$ cat src/rtl/src_control_sequencer.sv
`default_nettype none
// ============================================================================
// Module      : src_control_sequencer
// Description : Hardwired fetch/decode/execute control unit for the Mini SRC
//               datapath. Strobes are Moore-decoded from state and IR.
// Revision    : 1.0 - initial release
// ============================================================================
module src_control_sequencer #(
    parameter int DATA_W  = 32,
    parameter int OPC_W   = 5,
    parameter int STATE_W = 4
) (
    input  logic               Clock,
    input  logic               clear,
    input  logic [DATA_W-1:0]  IR,
    input  logic               Stop,
    output logic               PCout,
    output logic               Zlowout,
    output logic               Zhighout,
    output logic               MDRout,
    output logic               HIout,
    output logic               LOout,
    output logic               Cout,
    output logic               MARin,
    output logic               Zin,
    output logic               PCin,
    output logic               MDRin,
    output logic               IRin,
    output logic               Yin,
    output logic               LOin,
    output logic               HIin,
    output logic               IncPC,
    output logic               Read,
    output logic               Gra,
    output logic               Grb,
    output logic               Grc,
    output logic               Rin,
    output logic               Rout,
    output logic [OPC_W-1:0]   alu_op,
    output logic               Run,
    output logic               illegal_op,
    output logic [STATE_W-1:0] state_dbg
);

    typedef enum logic [STATE_W-1:0] {
        T0_RST, T0, T1, T2, T3, T4, T5, T6, HALT
    } state_t;

    localparam logic [OPC_W-1:0] c_ADD  = 5'b00011;
    localparam logic [OPC_W-1:0] c_OR   = 5'b01011;
    localparam logic [OPC_W-1:0] c_ADDI = 5'b01100;
    localparam logic [OPC_W-1:0] c_ORI  = 5'b01110;
    localparam logic [OPC_W-1:0] c_MUL  = 5'b01111;
    localparam logic [OPC_W-1:0] c_DIV  = 5'b10000;
    localparam logic [OPC_W-1:0] c_NEG  = 5'b10001;
    localparam logic [OPC_W-1:0] c_NOT  = 5'b10010;
    localparam logic [OPC_W-1:0] c_MFHI = 5'b11000;
    localparam logic [OPC_W-1:0] c_MFLO = 5'b11001;
    localparam logic [OPC_W-1:0] c_NOP  = 5'b11010;
    localparam logic [OPC_W-1:0] c_HALT = 5'b11011;

    state_t           r_state;
    state_t           w_next;
    state_t           w_end;
    logic [OPC_W-1:0] w_opc;
    logic             w_ralu, w_imm, w_muldiv, w_negnot, w_mfhi, w_mflo, w_nop, w_halt;
    logic             w_unused_ir;

    assign w_opc       = IR[DATA_W-1 -: OPC_W];
    assign w_unused_ir = ^IR[DATA_W-OPC_W-1:0];

    assign w_ralu   = (w_opc >= c_ADD)  && (w_opc <= c_OR);
    assign w_imm    = (w_opc >= c_ADDI) && (w_opc <= c_ORI);
    assign w_muldiv = (w_opc == c_MUL)  || (w_opc == c_DIV);
    assign w_negnot = (w_opc == c_NEG)  || (w_opc == c_NOT);
    assign w_mfhi   = (w_opc == c_MFHI);
    assign w_mflo   = (w_opc == c_MFLO);
    assign w_nop    = (w_opc == c_NOP);
    assign w_halt   = (w_opc == c_HALT);

    // Stop is honoured only at the instruction boundary, never mid-execute.
    assign w_end = Stop ? HALT : T0;

    always_comb begin
        w_next = r_state;
        case (r_state)
            T0_RST: w_next = T0;
            T0:     w_next = T1;
            T1:     w_next = T2;
            T2:     w_next = T3;
            T3: begin
                if (w_halt)
                    w_next = HALT;
                else if (w_ralu || w_imm || w_muldiv || w_negnot)
                    w_next = T4;
                else
                    w_next = w_end;
            end
            T4:     w_next = w_negnot ? w_end : T5;
            T5:     w_next = w_muldiv ? T6 : w_end;
            T6:     w_next = w_end;
            HALT:   w_next = HALT;
            default: w_next = T0_RST;
        endcase
    end

    always_ff @(posedge Clock or negedge clear) begin
        if (!clear)
            r_state <= T0_RST;
        else
            r_state <= w_next;
    end

    assign state_dbg = r_state;

    always_comb begin
        {PCout, Zlowout, Zhighout, MDRout, HIout, LOout, Cout} = '0;
        {MARin, Zin, PCin, MDRin, IRin, Yin, LOin, HIin}       = '0;
        {IncPC, Read, Gra, Grb, Grc, Rin, Rout}                = '0;
        alu_op     = '0;
        illegal_op = 1'b0;
        Run        = (r_state != T0_RST) && (r_state != HALT);
        case (r_state)
            T0: begin
                PCout = 1'b1; MARin = 1'b1; IncPC = 1'b1; Zin = 1'b1;
                alu_op = c_ADD;
            end
            T1: begin
                Zlowout = 1'b1; PCin = 1'b1; Read = 1'b1; MDRin = 1'b1;
            end
            T2: begin
                MDRout = 1'b1; IRin = 1'b1;
            end
            T3: begin
                if (w_ralu || w_imm) begin
                    Grb = 1'b1; Rout = 1'b1; Yin = 1'b1;
                end else if (w_muldiv) begin
                    Gra = 1'b1; Rout = 1'b1; Yin = 1'b1;
                end else if (w_negnot) begin
                    Grb = 1'b1; Rout = 1'b1; Zin = 1'b1; alu_op = w_opc;
                end else if (w_mfhi) begin
                    HIout = 1'b1; Gra = 1'b1; Rin = 1'b1;
                end else if (w_mflo) begin
                    LOout = 1'b1; Gra = 1'b1; Rin = 1'b1;
                end else if (!(w_nop || w_halt)) begin
                    illegal_op = 1'b1;
                end
            end
            T4: begin
                if (w_ralu) begin
                    Grc = 1'b1; Rout = 1'b1; Zin = 1'b1; alu_op = w_opc;
                end else if (w_imm) begin
                    Cout = 1'b1; Zin = 1'b1; alu_op = w_opc;
                end else if (w_muldiv) begin
                    Grb = 1'b1; Rout = 1'b1; Zin = 1'b1; alu_op = w_opc;
                end else if (w_negnot) begin
                    Zlowout = 1'b1; Gra = 1'b1; Rin = 1'b1;
                end
            end
            T5: begin
                if (w_muldiv) begin
                    Zlowout = 1'b1; LOin = 1'b1;
                end else if (w_ralu || w_imm) begin
                    Zlowout = 1'b1; Gra = 1'b1; Rin = 1'b1;
                end
            end
            T6: begin
                Zhighout = 1'b1; HIin = 1'b1;
            end
            default: ;
        endcase
    end

endmodule
`default_nettype wire

$ cat config.mk
export PLATFORM = asap7
export DESIGN_NAME = src_control_sequencer
export DESIGN_NICKNAME = d
export VERILOG_FILES = /design/src/rtl/src_control_sequencer.sv
export SDC_FILE = /design/constraint.sdc
export NUM_CORES = 1
export LEC_CHECK = 0
export BUFFER_PORTS_ARGS = -buffer_cell BUFx2_ASAP7_75t_R
export CAP_MARGIN = 30
export CORE_MARGIN = 1.5
export CORE_UTILIZATION = 28
export CORNER = BC
export DETAILED_ROUTE_END_ITERATION = 10
export SLEW_MARGIN = 25
export SYNTH_ARGS = -nofsm -noshare
export SYNTH_HDL_FRONTEND = slang
export SYNTH_SLANG_ARGS = --single-unit
$ cat constraint.sdc
# times in ps, capacitances in fF
create_clock -name Clock -period 323 [get_ports Clock]
set_input_delay 16.15 -clock Clock [delete_from_list [all_inputs] [get_ports Clock]]
set_output_delay 16.15 -clock Clock [all_outputs]
set_load 0.5 [all_outputs]
==> results of run 1 <==
metrics by stage:
| step | std cells | setup WS (ps) |
|---|---|---|
| after detailed placement | 170 | 105.2 |
| after global routing | 175 | 71.20 |
| after global placement | 170 | 106.5 |
| after floorplan | 104 | 146.4 |
| after CTS | 175 | 77.23 |
| final | 175 | 77.27 |
timing repair:
| item | CTS | global route |
|---|---|---|
| hold endpoints to repair | 4 | 0 |
| setup buffers | 0 | 0 |
| hold buffers | 2 | 0 |
layout by cell type (no fill, tap or decap), drive strengths merged:
| cell | netlist | routed |
|---|---|---|
| BUF | 18 | 45 |
| AOI21 | 2 | 2 |
| DFFASRHQN | 4 | 4 |
| AND4 | 3 | 3 |
| AO222 | 1 | 1 |
| AO32 | 2 | 2 |
| INV | 13 | 13 |
| OA211 | 2 | 2 |
| AND5 | 1 | 1 |
| OR5 | 1 | 1 |
| OR2 | 1 | 1 |
| OAI21 | 1 | 1 |
| XOR2 | 2 | 2 |
| AO221 | 5 | 5 |
| NAND2 | 4 | 4 |
| AND3 | 11 | 11 |
| AND2 | 9 | 9 |
| TIEHI | 1 | 4 |
| AO21 | 8 | 8 |
| OA21 | 5 | 5 |
| OR3 | 2 | 2 |
| NOR2 | 2 | 2 |
| AO22 | 1 | 1 |
| AO31 | 2 | 2 |
routing by layer:
layer / track usage (%) / vias up / part of all wire [%]
M7: 0 / - / 0
M6: 0 / 0 / 0
M5: 1.399 / 0 / 4.5
M4: 2.003 / 21 / 11
M3: 7.841 / 76 / 46
M2: 8.651 / 540 / 38
M1: - / 403 / -
synthesized netlist by cell type, types with 3 or more instances:
library cell	n	area share, %
AND2x2	9	7.0
AND3x1	11	8.6
AO21x1	7	5.5
AO221x1	3	3.9
BUFx2	8	5.2
BUFx3	4	3.1
BUFx6f	5	6.5
DFFASRHQNx1	4	14
INVx1	11	4.3
NAND2x1	3	2.3
OA21x2	5	4.6
path summary, 6_finish.rpt:
check,start,endpoint,slack [ps],cells past startpoint
min reg2reg,state_dbg[3]$_DFF_PN0_,state_dbg[3]$_DFF_PN0_,75,2
max in group asynchronous,clear,state_dbg[3]$_DFF_PN0_,304,3
max,state_dbg[2]$_DFF_PN0_,Gra,77,6
min in group Clock,Stop,state_dbg[3]$_DFF_PN0_,14,2
min,clear,state_dbg[1]$_DFF_PN0_,8,3
max reg2reg,state_dbg[2]$_DFF_PN0_,state_dbg[0]$_DFF_PN0_,132,4
report_power, final:
group | switching, mW | leakage [nW] | internal [mW]
sequential | 0.0210 | 0.445 | 0.0301
clock | 0.00756 | 0.130 | 0.0122
combinational | 0.0656 | 7.75 | 0.0992
final cells by class:
type | count | area [um^2] | share of cell area [%]
clock buffers | 3 | 0.2187 | 1.548
multi-input cells | 65 | 7.217 | 51.08
repair buffers | 42 | 3.062 | 21.67
flip-flops and latches | 4 | 1.516 | 10.73
inverters | 13 | 0.6561 | 4.644
well taps | 44 | 1.283 | 9.082
tie cells | 4 | 0.1750 | 1.238
kinds of logic (layout without fill, tap and decap cells):
kind of cell / Yosys count / count (layout)
simple gates: 34 / 34
buf+inv: 31 / 58
other cells: 1 / 4
flops: 4 / 4
compound gates: 29 / 29
xor+xnor: 2 / 2
worst max-delay path: stages (launching register included):
cell and delay (ps):
DFFASRHQNx1 68, INVx6 12, AND4x1 43, AND5x2 34, AO221x2 18, AO21x2 13, BUFx2 12
==> metrics, run 1 <==
initial core utilization=30.13%; placed instance area=13.76 um^2; Mapped Cells=101; maximum VDD drop=2.307 mV; DR WL M4=33 um; critical path class=reg2out; post-detail-place hpwl=241.8 um; Clock Tree Buf Depth=2; antenna viol nets, final=0; CTS Sinks=4; post-route cell area=14.13 um^2; post-synthesis xor/xnor area fraction=2.861%; DRT M2 WL=112 um; post-cts resize count=0; first-pass GRT wire length=464 um; Slew Viols, Final=0; vias=1040; Netlist cell types=33; core area=37.21 um^2; Critical Path RT=307 ps; CP Capture Type=output port; total global routing overflow=0; asr flop ratio synth=100.0%; Avg Cell Area, Syn=0.1110 um^2; DRC viols=0; CTS root buffer=BUFx2; post-layout min period=245.7 ps; post-synthesis sequential area ratio=13.52%; Final setup violation count=0; Ys Warns=1; critical path launch point type=flop; H-tree depth=1; M3 wire length=133 um; predominant post-synthesis flop cell=DFFASRHQNx1; Synth Cell Area=11.21 um^2; Pleak=8.325 nW; f_max=4070 MHz; die area=86.99 um^2; IO Pins=68; worst-path maximum fanout=10; final hold viol count=0; simple-gate share of the synthesized area=29.65%; layout cell share with drive strength beyond 1=57.25%; number of global-route vias before repair=964; Yosys reg bits=4; hold_ws=7.795 ps; all-layer global routing usage=4.074%; setup tns final=0 ps; row count=22; NumNets Final=168; area added between synthesis and finish=26.01%; CTS buffer count=3; Arrival @ worst endpoint=230 ps; Clk Latency, worst-skew pair=25 ps; Worst Hold Class=in2async; Fillers=223; Initial DRT Pass Iterations=4; CTS tree=built; unrepaired setup endpoints after global routing=no; status=finished, final reports clean; Tcrit/Tclk final=76.08%; pin count of the biggest net entering global routing=13; wire length per cell=1.669 um; RePlAce Congestion=0.5011; die width=9.327 um; post-synthesis adder-cell area fraction=0%; Port Buffer Count=40; max_cap viols=0; DR vias/cell=5.943; max FFs per register=4; Slew HR=77.84%; DR iter-0 viols=13; ANT cells=0; compound-gate portion of the synthesized area=31.86%; clk_skew=0.8029 ps; Die H=9.327 um; Routed WL=292 um; Power Dens Cells=16690 mW/mm^2; Clock Pin Slew Worst Setup and Hold Paths=7 ps; main combinational cell family by area after synthesis=compound AO/OA/AOI/OAI gates; total power draw=235.7 uW; final core utilization=37.97%; Slew @ Worst Pin=70.90 ps
Note: power is estimated with default switching activity, not from simulation.
==> run 2, diff against run 1 <==
--- a/config.mk
+++ b/config.mk
@@ -5,6 +5,7 @@
 export SDC_FILE = /design/constraint.sdc
 export NUM_CORES = 1
 export LEC_CHECK = 0
+export ABC_AREA = 1
 export BUFFER_PORTS_ARGS = -buffer_cell BUFx2_ASAP7_75t_R
 export CAP_MARGIN = 30
 export CORE_MARGIN = 1.5
==> constraint.sdc (replaced) <==
# times in ps, capacitances in fF
create_clock -name Clock -period 238 [get_ports Clock]
set_input_delay 11.9 -clock Clock [delete_from_list [all_inputs] [get_ports Clock]]
set_output_delay 11.9 -clock Clock [all_outputs]
set_load 0.5 [all_outputs]
==> run 2 against run 1 <==
Against the previous run: critical path depth rose by 2; register-to-register slack got worse by 63 ps; worst hold slack got worse by 3.6 ps; sequential power rose by 14%; power rose by 48%; utilization rose by 1.8 points; flip-flop and latch count did not move; combinational power rose by 60%.
==> metrics, run 2 <==
DRC viols=0 (unchanged); Clock Tree Buf Depth=2 (unchanged); Largest stage delay, worst path=51 ps (-17 ps); Slew @ Worst Pin=47.72 ps (-23.18 ps); pre-CTS setup slack=54.90 ps (-50.29 ps); WP depth=8 (+2); status=finished, final reports clean; post-synthesis sequential area ratio=12.50% (-1.0 points); Synth Cell Area=12.13 um^2 (+8.2%); CTS tree=built; Setup WS post-layout=27.23 ps (-50.04 ps); clk_skew=0.7049 ps (-0.09798 ps); core area=40.58 um^2 (+9.1%); cell family with the largest share of critical-path delay=buffers and inverters; post-synthesis adder-cell area fraction=0% (unchanged); final core utilization=39.78% (+1.8 points); asr flop ratio synth=100.0% (unchanged); row count=23 (+4.5%); largest area contributor in the netlist=DFFASRHQNx1; Initial DRT Pass Iterations=2 (-2); Synth area leaders=DFFASRHQNx1, NOR2x1, NAND2x1; predominant post-synthesis flop cell=DFFASRHQNx1; Slew HR=85.09% (+7.2 points); Pleak=10.04 nW (+21%); Final setup violation count=0 (unchanged); IO Pins=68 (unchanged); setup tns final=0 ps (unchanged); maximum VDD drop=4.151 mV (+80%); simple-gate share of the synthesized area=50.60% (+21 points); first-pass GRT wire length=478 um (+3.0%); Critical Path RT=226 ps (-81 ps); Die H=9.582 um (+2.7%); count leader, synth=NOR2x1; max_cap viols=0 (unchanged); die width=9.582 um (+2.7%); Clk Latency, worst-skew pair=25 ps (about the same); Yosys reg bits=4 (unchanged); CTS root buffer=BUFx2; pin count of the biggest net entering global routing=8 (-5); most common library cell in the layout ignoring fill and taps=BUFx2; post-route cell area=16.14 um^2 (+14%); Tcrit/Tclk final=88.56%; Avg Cell Area, Syn=0.09943 um^2 (-10%); post-synthesis xor/xnor area fraction=0% (-2.9 points); critical path class=reg2out; ANT cells=0 (unchanged); Routed WL=294 um (+0.68%); # Post-CTS Setup Buffers=0 (unchanged); Clock Pin Slew Worst Setup and Hold Paths=7 ps (about the same); Ys Warns=1 (unchanged); vias=1056 (+1.5%); H-tree depth=1 (unchanged); critical path launch point type=flop; DR iter-0 viols=12 (-1); share of the synthesized area in the top cell type=12.50% (-1.0 points); post-cts resize count=0 (unchanged); Netlist cell types=22 (-33%); f_max=4745 MHz; number of global-route vias before repair=1074 (+11%); Critical-path top delay cell=DFFASRHQNx1; top cells by count, synth=NOR2x1, INVx1, NAND2x1; cts-stage hold buffer count=2 (unchanged); DR vias/cell=5.101 (-14%); Mapped Cells=122 (+21%); initial core utilization=29.90% (-0.24 points); max FFs per register=4 (unchanged); post-detail-place hpwl=272.7 um (+13%); Reg2Reg Depth=6 (+2); wire length per cell=1.420 um (-15%); antenna viol nets, final=0 (unchanged); Arrival @ worst endpoint=199 ps (-31 ps); die area=91.81 um^2 (+5.5%); Power Dens Cells=21600 mW/mm^2 (+29%); CP Capture Type=output port; layout cell share with drive strength beyond 1=49.07% (-8.2 points); worst-path maximum fanout=4 (-6); Buf/Inv on CP=4 (+2); commonest cells after routing, fill and taps aside=BUFx2, NOR2x1, INVx1; CTS buffer count=3 (unchanged); area added between synthesis and finish=33.05%; Port Buffer Count=40 (unchanged); RePlAce Congestion=0.4858 (-3.1%); Slew Viols, Final=0 (unchanged); compound-gate portion of the synthesized area=21.03% (-11 points); Worst Hold Class=in2async; CTS Sinks=4 (unchanged); final hold viol count=0 (unchanged); Fillers=238 (+6.7%); placed instance area=15.78 um^2 (+15%); critical path, cell by cell=INVx2 > NOR2x1 > INVx1 > NOR2x1 > INVx1 > OAI21x1 > OR3x1 > BUFx2; main combinational cell family by area after synthesis=simple AND/OR/NAND/NOR gates; all-layer global routing usage=4.120% (+0.046 points); NumNets Final=198 (+18%); total global routing overflow=0 (unchanged); unrepaired setup endpoints after global routing=no; post-layout min period=210.8 ps
-- run 2: per-layer routing --
| metal | GRT usage, % | routed length (um) | share of wire, % |
|---|---|---|---|
| M7 | 0 | 0 | 0 |
| M6 | 0 | 0 | 0 |
| M5 | 1.080 | 10 | 3.4 |
| M4 | 2.266 | 35 | 12 |
| M3 | 8.472 | 140 | 48 |
| M2 | 8.193 | 107 | 36 |
-- run 2: path summary, 6_finish.rpt --
kind / slack [ps] / from / endpoint
max: 27 / state_dbg[3]$_DFF_PN0_ / Zlowout
min: 4 / clear / state_dbg[2]$_DFF_PN0_
max reg2reg: 69 / state_dbg[0]$_DFF_PN0_ / state_dbg[2]$_DFF_PN0_
min reg2reg: 63 / state_dbg[3]$_DFF_PN0_ / state_dbg[3]$_DFF_PN0_
max in group asynchronous: 223 / clear / state_dbg[1]$_DFF_PN0_
min in group Clock: 5 / Stop / state_dbg[3]$_DFF_PN0_
-- run 2: cell type report --
| type | count | area [um^2] | area share (%) |
|---|---|---|---|
| repair buffers | 42 | 3.062 | 18.97 |
| tie cells | 4 | 0.1750 | 1.084 |
| flip-flops and latches | 4 | 1.516 | 9.395 |
| well taps | 46 | 1.341 | 8.311 |
| multi-input cells | 85 | 8.690 | 53.84 |
| inverters | 23 | 1.137 | 7.046 |
| clock buffers | 3 | 0.2187 | 1.355 |
-- run 2: report_power, final --
| part | total, mW | internal (mW) | leakage (nW) | switching (mW) |
|---|---|---|---|---|
| Sequential | 0.0584 | 0.0402 | 0.444 | 0.0182 |
| Clock | 0.0260 | 0.0165 | 0.130 | 0.00944 |
| Combinational | 0.264 | 0.128 | 9.47 | 0.136 |
-- run 2: worst reg2reg max path: cells and delay by family, from the launching register on --
family	cells	stage delay (ps)
simple gates	5	83
buf+inv	1	14
flops	1	58
-- run 2: logic make-up (layout without fill, tap and decap cells) --
kind of cell	Yosys count	after routing
other	1	4
AOI/OAI and AO/OA	23	23
buffers and inverters	32	68
and+or+nand+nor	62	62
DFF	4	4
-- run 2: through the flow --
step	hold WS, ps	cells	power, mW
floorplan	-5.004	125	0.2527
global placement	9.398	202	0.3237
detailed placement	9.753	202	0.3271
CTS	4.022	207	0.3545
global route	3.713	207	0.3688
finish	4.238	207	0.3486
==> run 3, diff against run 2 <==
--- a/config.mk
+++ b/config.mk
@@ -11,6 +11,7 @@
 export CORE_MARGIN = 1.5
 export CORE_UTILIZATION = 28
 export CORNER = BC
+export CTS_BUF_LIST = BUFx8_ASAP7_75t_R
 export DETAILED_ROUTE_END_ITERATION = 10
 export SLEW_MARGIN = 25
 export SYNTH_ARGS = -nofsm -noshare
==> run 3 against run 2 <==
Against the previous run: utilization is 1.1 points higher; fmax is 2.3% lower; sequential power hardly changed; register-to-register slack hardly changed; die area stayed put; worst setup slack worse by 5.1 ps; non-clock buffer count is 2 higher; clock skew is 0.33 ps lower; first-iteration DRC count is 25% higher; largest cell class unchanged; largest power group unchanged; highest routed layer unchanged.
==> metrics, run 3 (synthesized netlist as in run 2, its figures left out) <==
status=finished, final reports clean; Slew Viols, Final=0 (unchanged); max_cap viols=0 (unchanged); placed instance area=15.78 um^2 (unchanged); maximum VDD drop=4.310 mV (+3.8%); Slew @ Worst Pin=47.83 ps (+0.1097 ps); initial core utilization=29.90% (unchanged); Clk Latency, worst-skew pair=31 ps (+6 ps); post-route cell area=16.59 um^2 (+2.8%); placed cell count=202 (unchanged); Die H=9.582 um (unchanged); post-detail-place hpwl=272.7 um (unchanged); final core utilization=40.89% (+1.1 points); DR vias/cell=5.115 (+0.26%); Clock Pin Slew Worst Setup and Hold Paths=6 ps (about the same); core area=40.58 um^2 (unchanged); hold_ws=9.949 ps (+5.711 ps); Tcrit/Tclk final=90.69% (+2.1 points); Slew HR=85.05% (about the same); critical path, cell by cell=INVx2 > NOR2x1 > INVx1 > NOR2x1 > INVx1 > OAI21x1 > OR3x1 > BUFx2; Routed WL=294 um (unchanged); Critical-path top delay cell=DFFASRHQNx1; DR iter-0 viols=15 (+3); # Post-CTS Setup Buffers=0 (unchanged); RePlAce Congestion=0.4858 (unchanged); Fillers=243 (+2.1%); clk_skew=0.3760 ps (-0.3290 ps); area added between synthesis and finish=36.77%; Pleak=10.46 nW (+4.1%); die area=91.81 um^2 (unchanged); max FFs per register=4 (unchanged); FF-to-FF setup slack=70 ps (about the same); CP Capture Type=output port; DRC viols=0 (unchanged); Port Buffer Count=40 (unchanged); wire length per cell=1.407 um (-0.96%); Reg2Reg Depth=6 (unchanged); critical path class=reg2out; H-tree depth=1 (unchanged); final hold viol count=0 (unchanged); f_max=4633 MHz (-2.3%); setup tns final=0 ps (unchanged); post-layout min period=215.8 ps (+5.065 ps); most common library cell in the layout ignoring fill and taps=BUFx2; Largest stage delay, worst path=51 ps (about the same); worst-path maximum fanout=4 (unchanged); CTS Sinks=4 (unchanged); Clock Tree Buf Depth=2 (unchanged); pin count of the biggest net entering global routing=8 (unchanged); first-pass GRT wire length=481 um (+0.63%); Worst R2R Start=state_dbg[0]$_DFF_PN0_; Power Dens Cells=23590 mW/mm^2 (+9.2%); total global routing overflow=0 (unchanged); number of global-route vias before repair=1084 (+0.93%); ANT cells=0 (unchanged); CTS root buffer=BUFx8; CTS tree=built; commonest cells after routing, fill and taps aside=BUFx2, NOR2x1, INVx1; antenna viol nets, final=0 (unchanged); CTS buffer count=3 (unchanged); unrepaired setup endpoints after global routing=no; post-cts resize count=0 (unchanged); Final setup violation count=0 (unchanged); final std cells w/o fill=209 (+0.97%); layout cell share with drive strength beyond 1=49.69% (+0.62 points); vias=1069 (+1.2%); die width=9.582 um (unchanged); Initial DRT Pass Iterations=2 (unchanged); row count=23 (unchanged); Critical Path RT=226 ps (about the same); critical path launch point type=flop; Worst Hold Class=in2async; capturing point of the worst reg2reg path=state_dbg[2]$_DFF_PN0_; Arrival @ worst endpoint=204 ps (+5 ps); NumNets Final=200 (+1.0%); IO Pins=68 (unchanged); all-layer global routing usage=4.135% (+0.016 points)
[run 3: cell count changes in the layout (fill, tap and decap cells not counted), sizes merged]
| cell | delta |
|---|---|
| BUF | +2 |
[run 3: worst max-delay path by stage]
stage / startpoint / end
2_1_floorplan: state_dbg[3]$_DFF_PN0_ / Zlowout
3_3_place_gp: state_dbg[3]$_DFF_PN0_ / Zlowout
3_5_place_dp: state_dbg[3]$_DFF_PN0_ / Zlowout
4_1_cts: state_dbg[3]$_DFF_PN0_ / Zlowout
5_1_grt: state_dbg[3]$_DFF_PN0_ / Zlowout
6_report: state_dbg[3]$_DFF_PN0_ / Zlowout
[run 3: per-stage QoR]
stage,setup WS [ps],power [mW]
after floorplan,79.52,0.2527
after global placement,56.84,0.3237
after detailed placement,54.90,0.3271
after CTS,22.11,0.3973
after global routing,13.50,0.4120
final,22.17,0.3915
[run 3: worst max-delay path, delay by kind of cell, from the launching register on]
family / cells / cell delay [ps]
AOI/OAI and AO/OA: 1 / 13
buffers and inverters: 4 / 57
DFF: 1 / 51
and+or+nand+nor: 3 / 51
[run 3: power breakdown]
part	switching (mW)	total, mW	internal, mW
logic	0.136	0.265	0.129
clock network	0.0116	0.0682	0.0566
registers	0.0183	0.0585	0.0402
total	0.166	0.391	0.225
[run 3: layer usage]
| layer | wire [um] | vias to the layer above | share of wire (%) | track usage [%] |
|---|---|---|---|---|
| M1 | - | 444 | - | - |
| M3 | 140 | 68 | 48 | 8.438 |
| M6 | 0 | 0 | 0 | 0 |
| M4 | 37 | 18 | 13 | 2.266 |
| M2 | 106 | 539 | 36 | 8.313 |
| M5 | 10 | 0 | 3.4 | 1.080 |
| M7 | 0 | - | 0 | 0 |
[run 3: final cells by class]
cell class	instances	area, um^2	share of cell area, %
clock buffers	3	0.5249	3.163
inverters	23	1.137	6.854
multi-input cells	85	8.690	52.37
flip-flops and latches	4	1.516	9.139
well taps	46	1.341	8.084
tie cells	4	0.1750	1.054
repair buffers	44	3.208	19.33
[run 3: timing repair]
item                       in CTS  in global routing
setup endpoints to repair       0                  0
hold endpoints to repair        5                  0
hold buffers                    4                  0
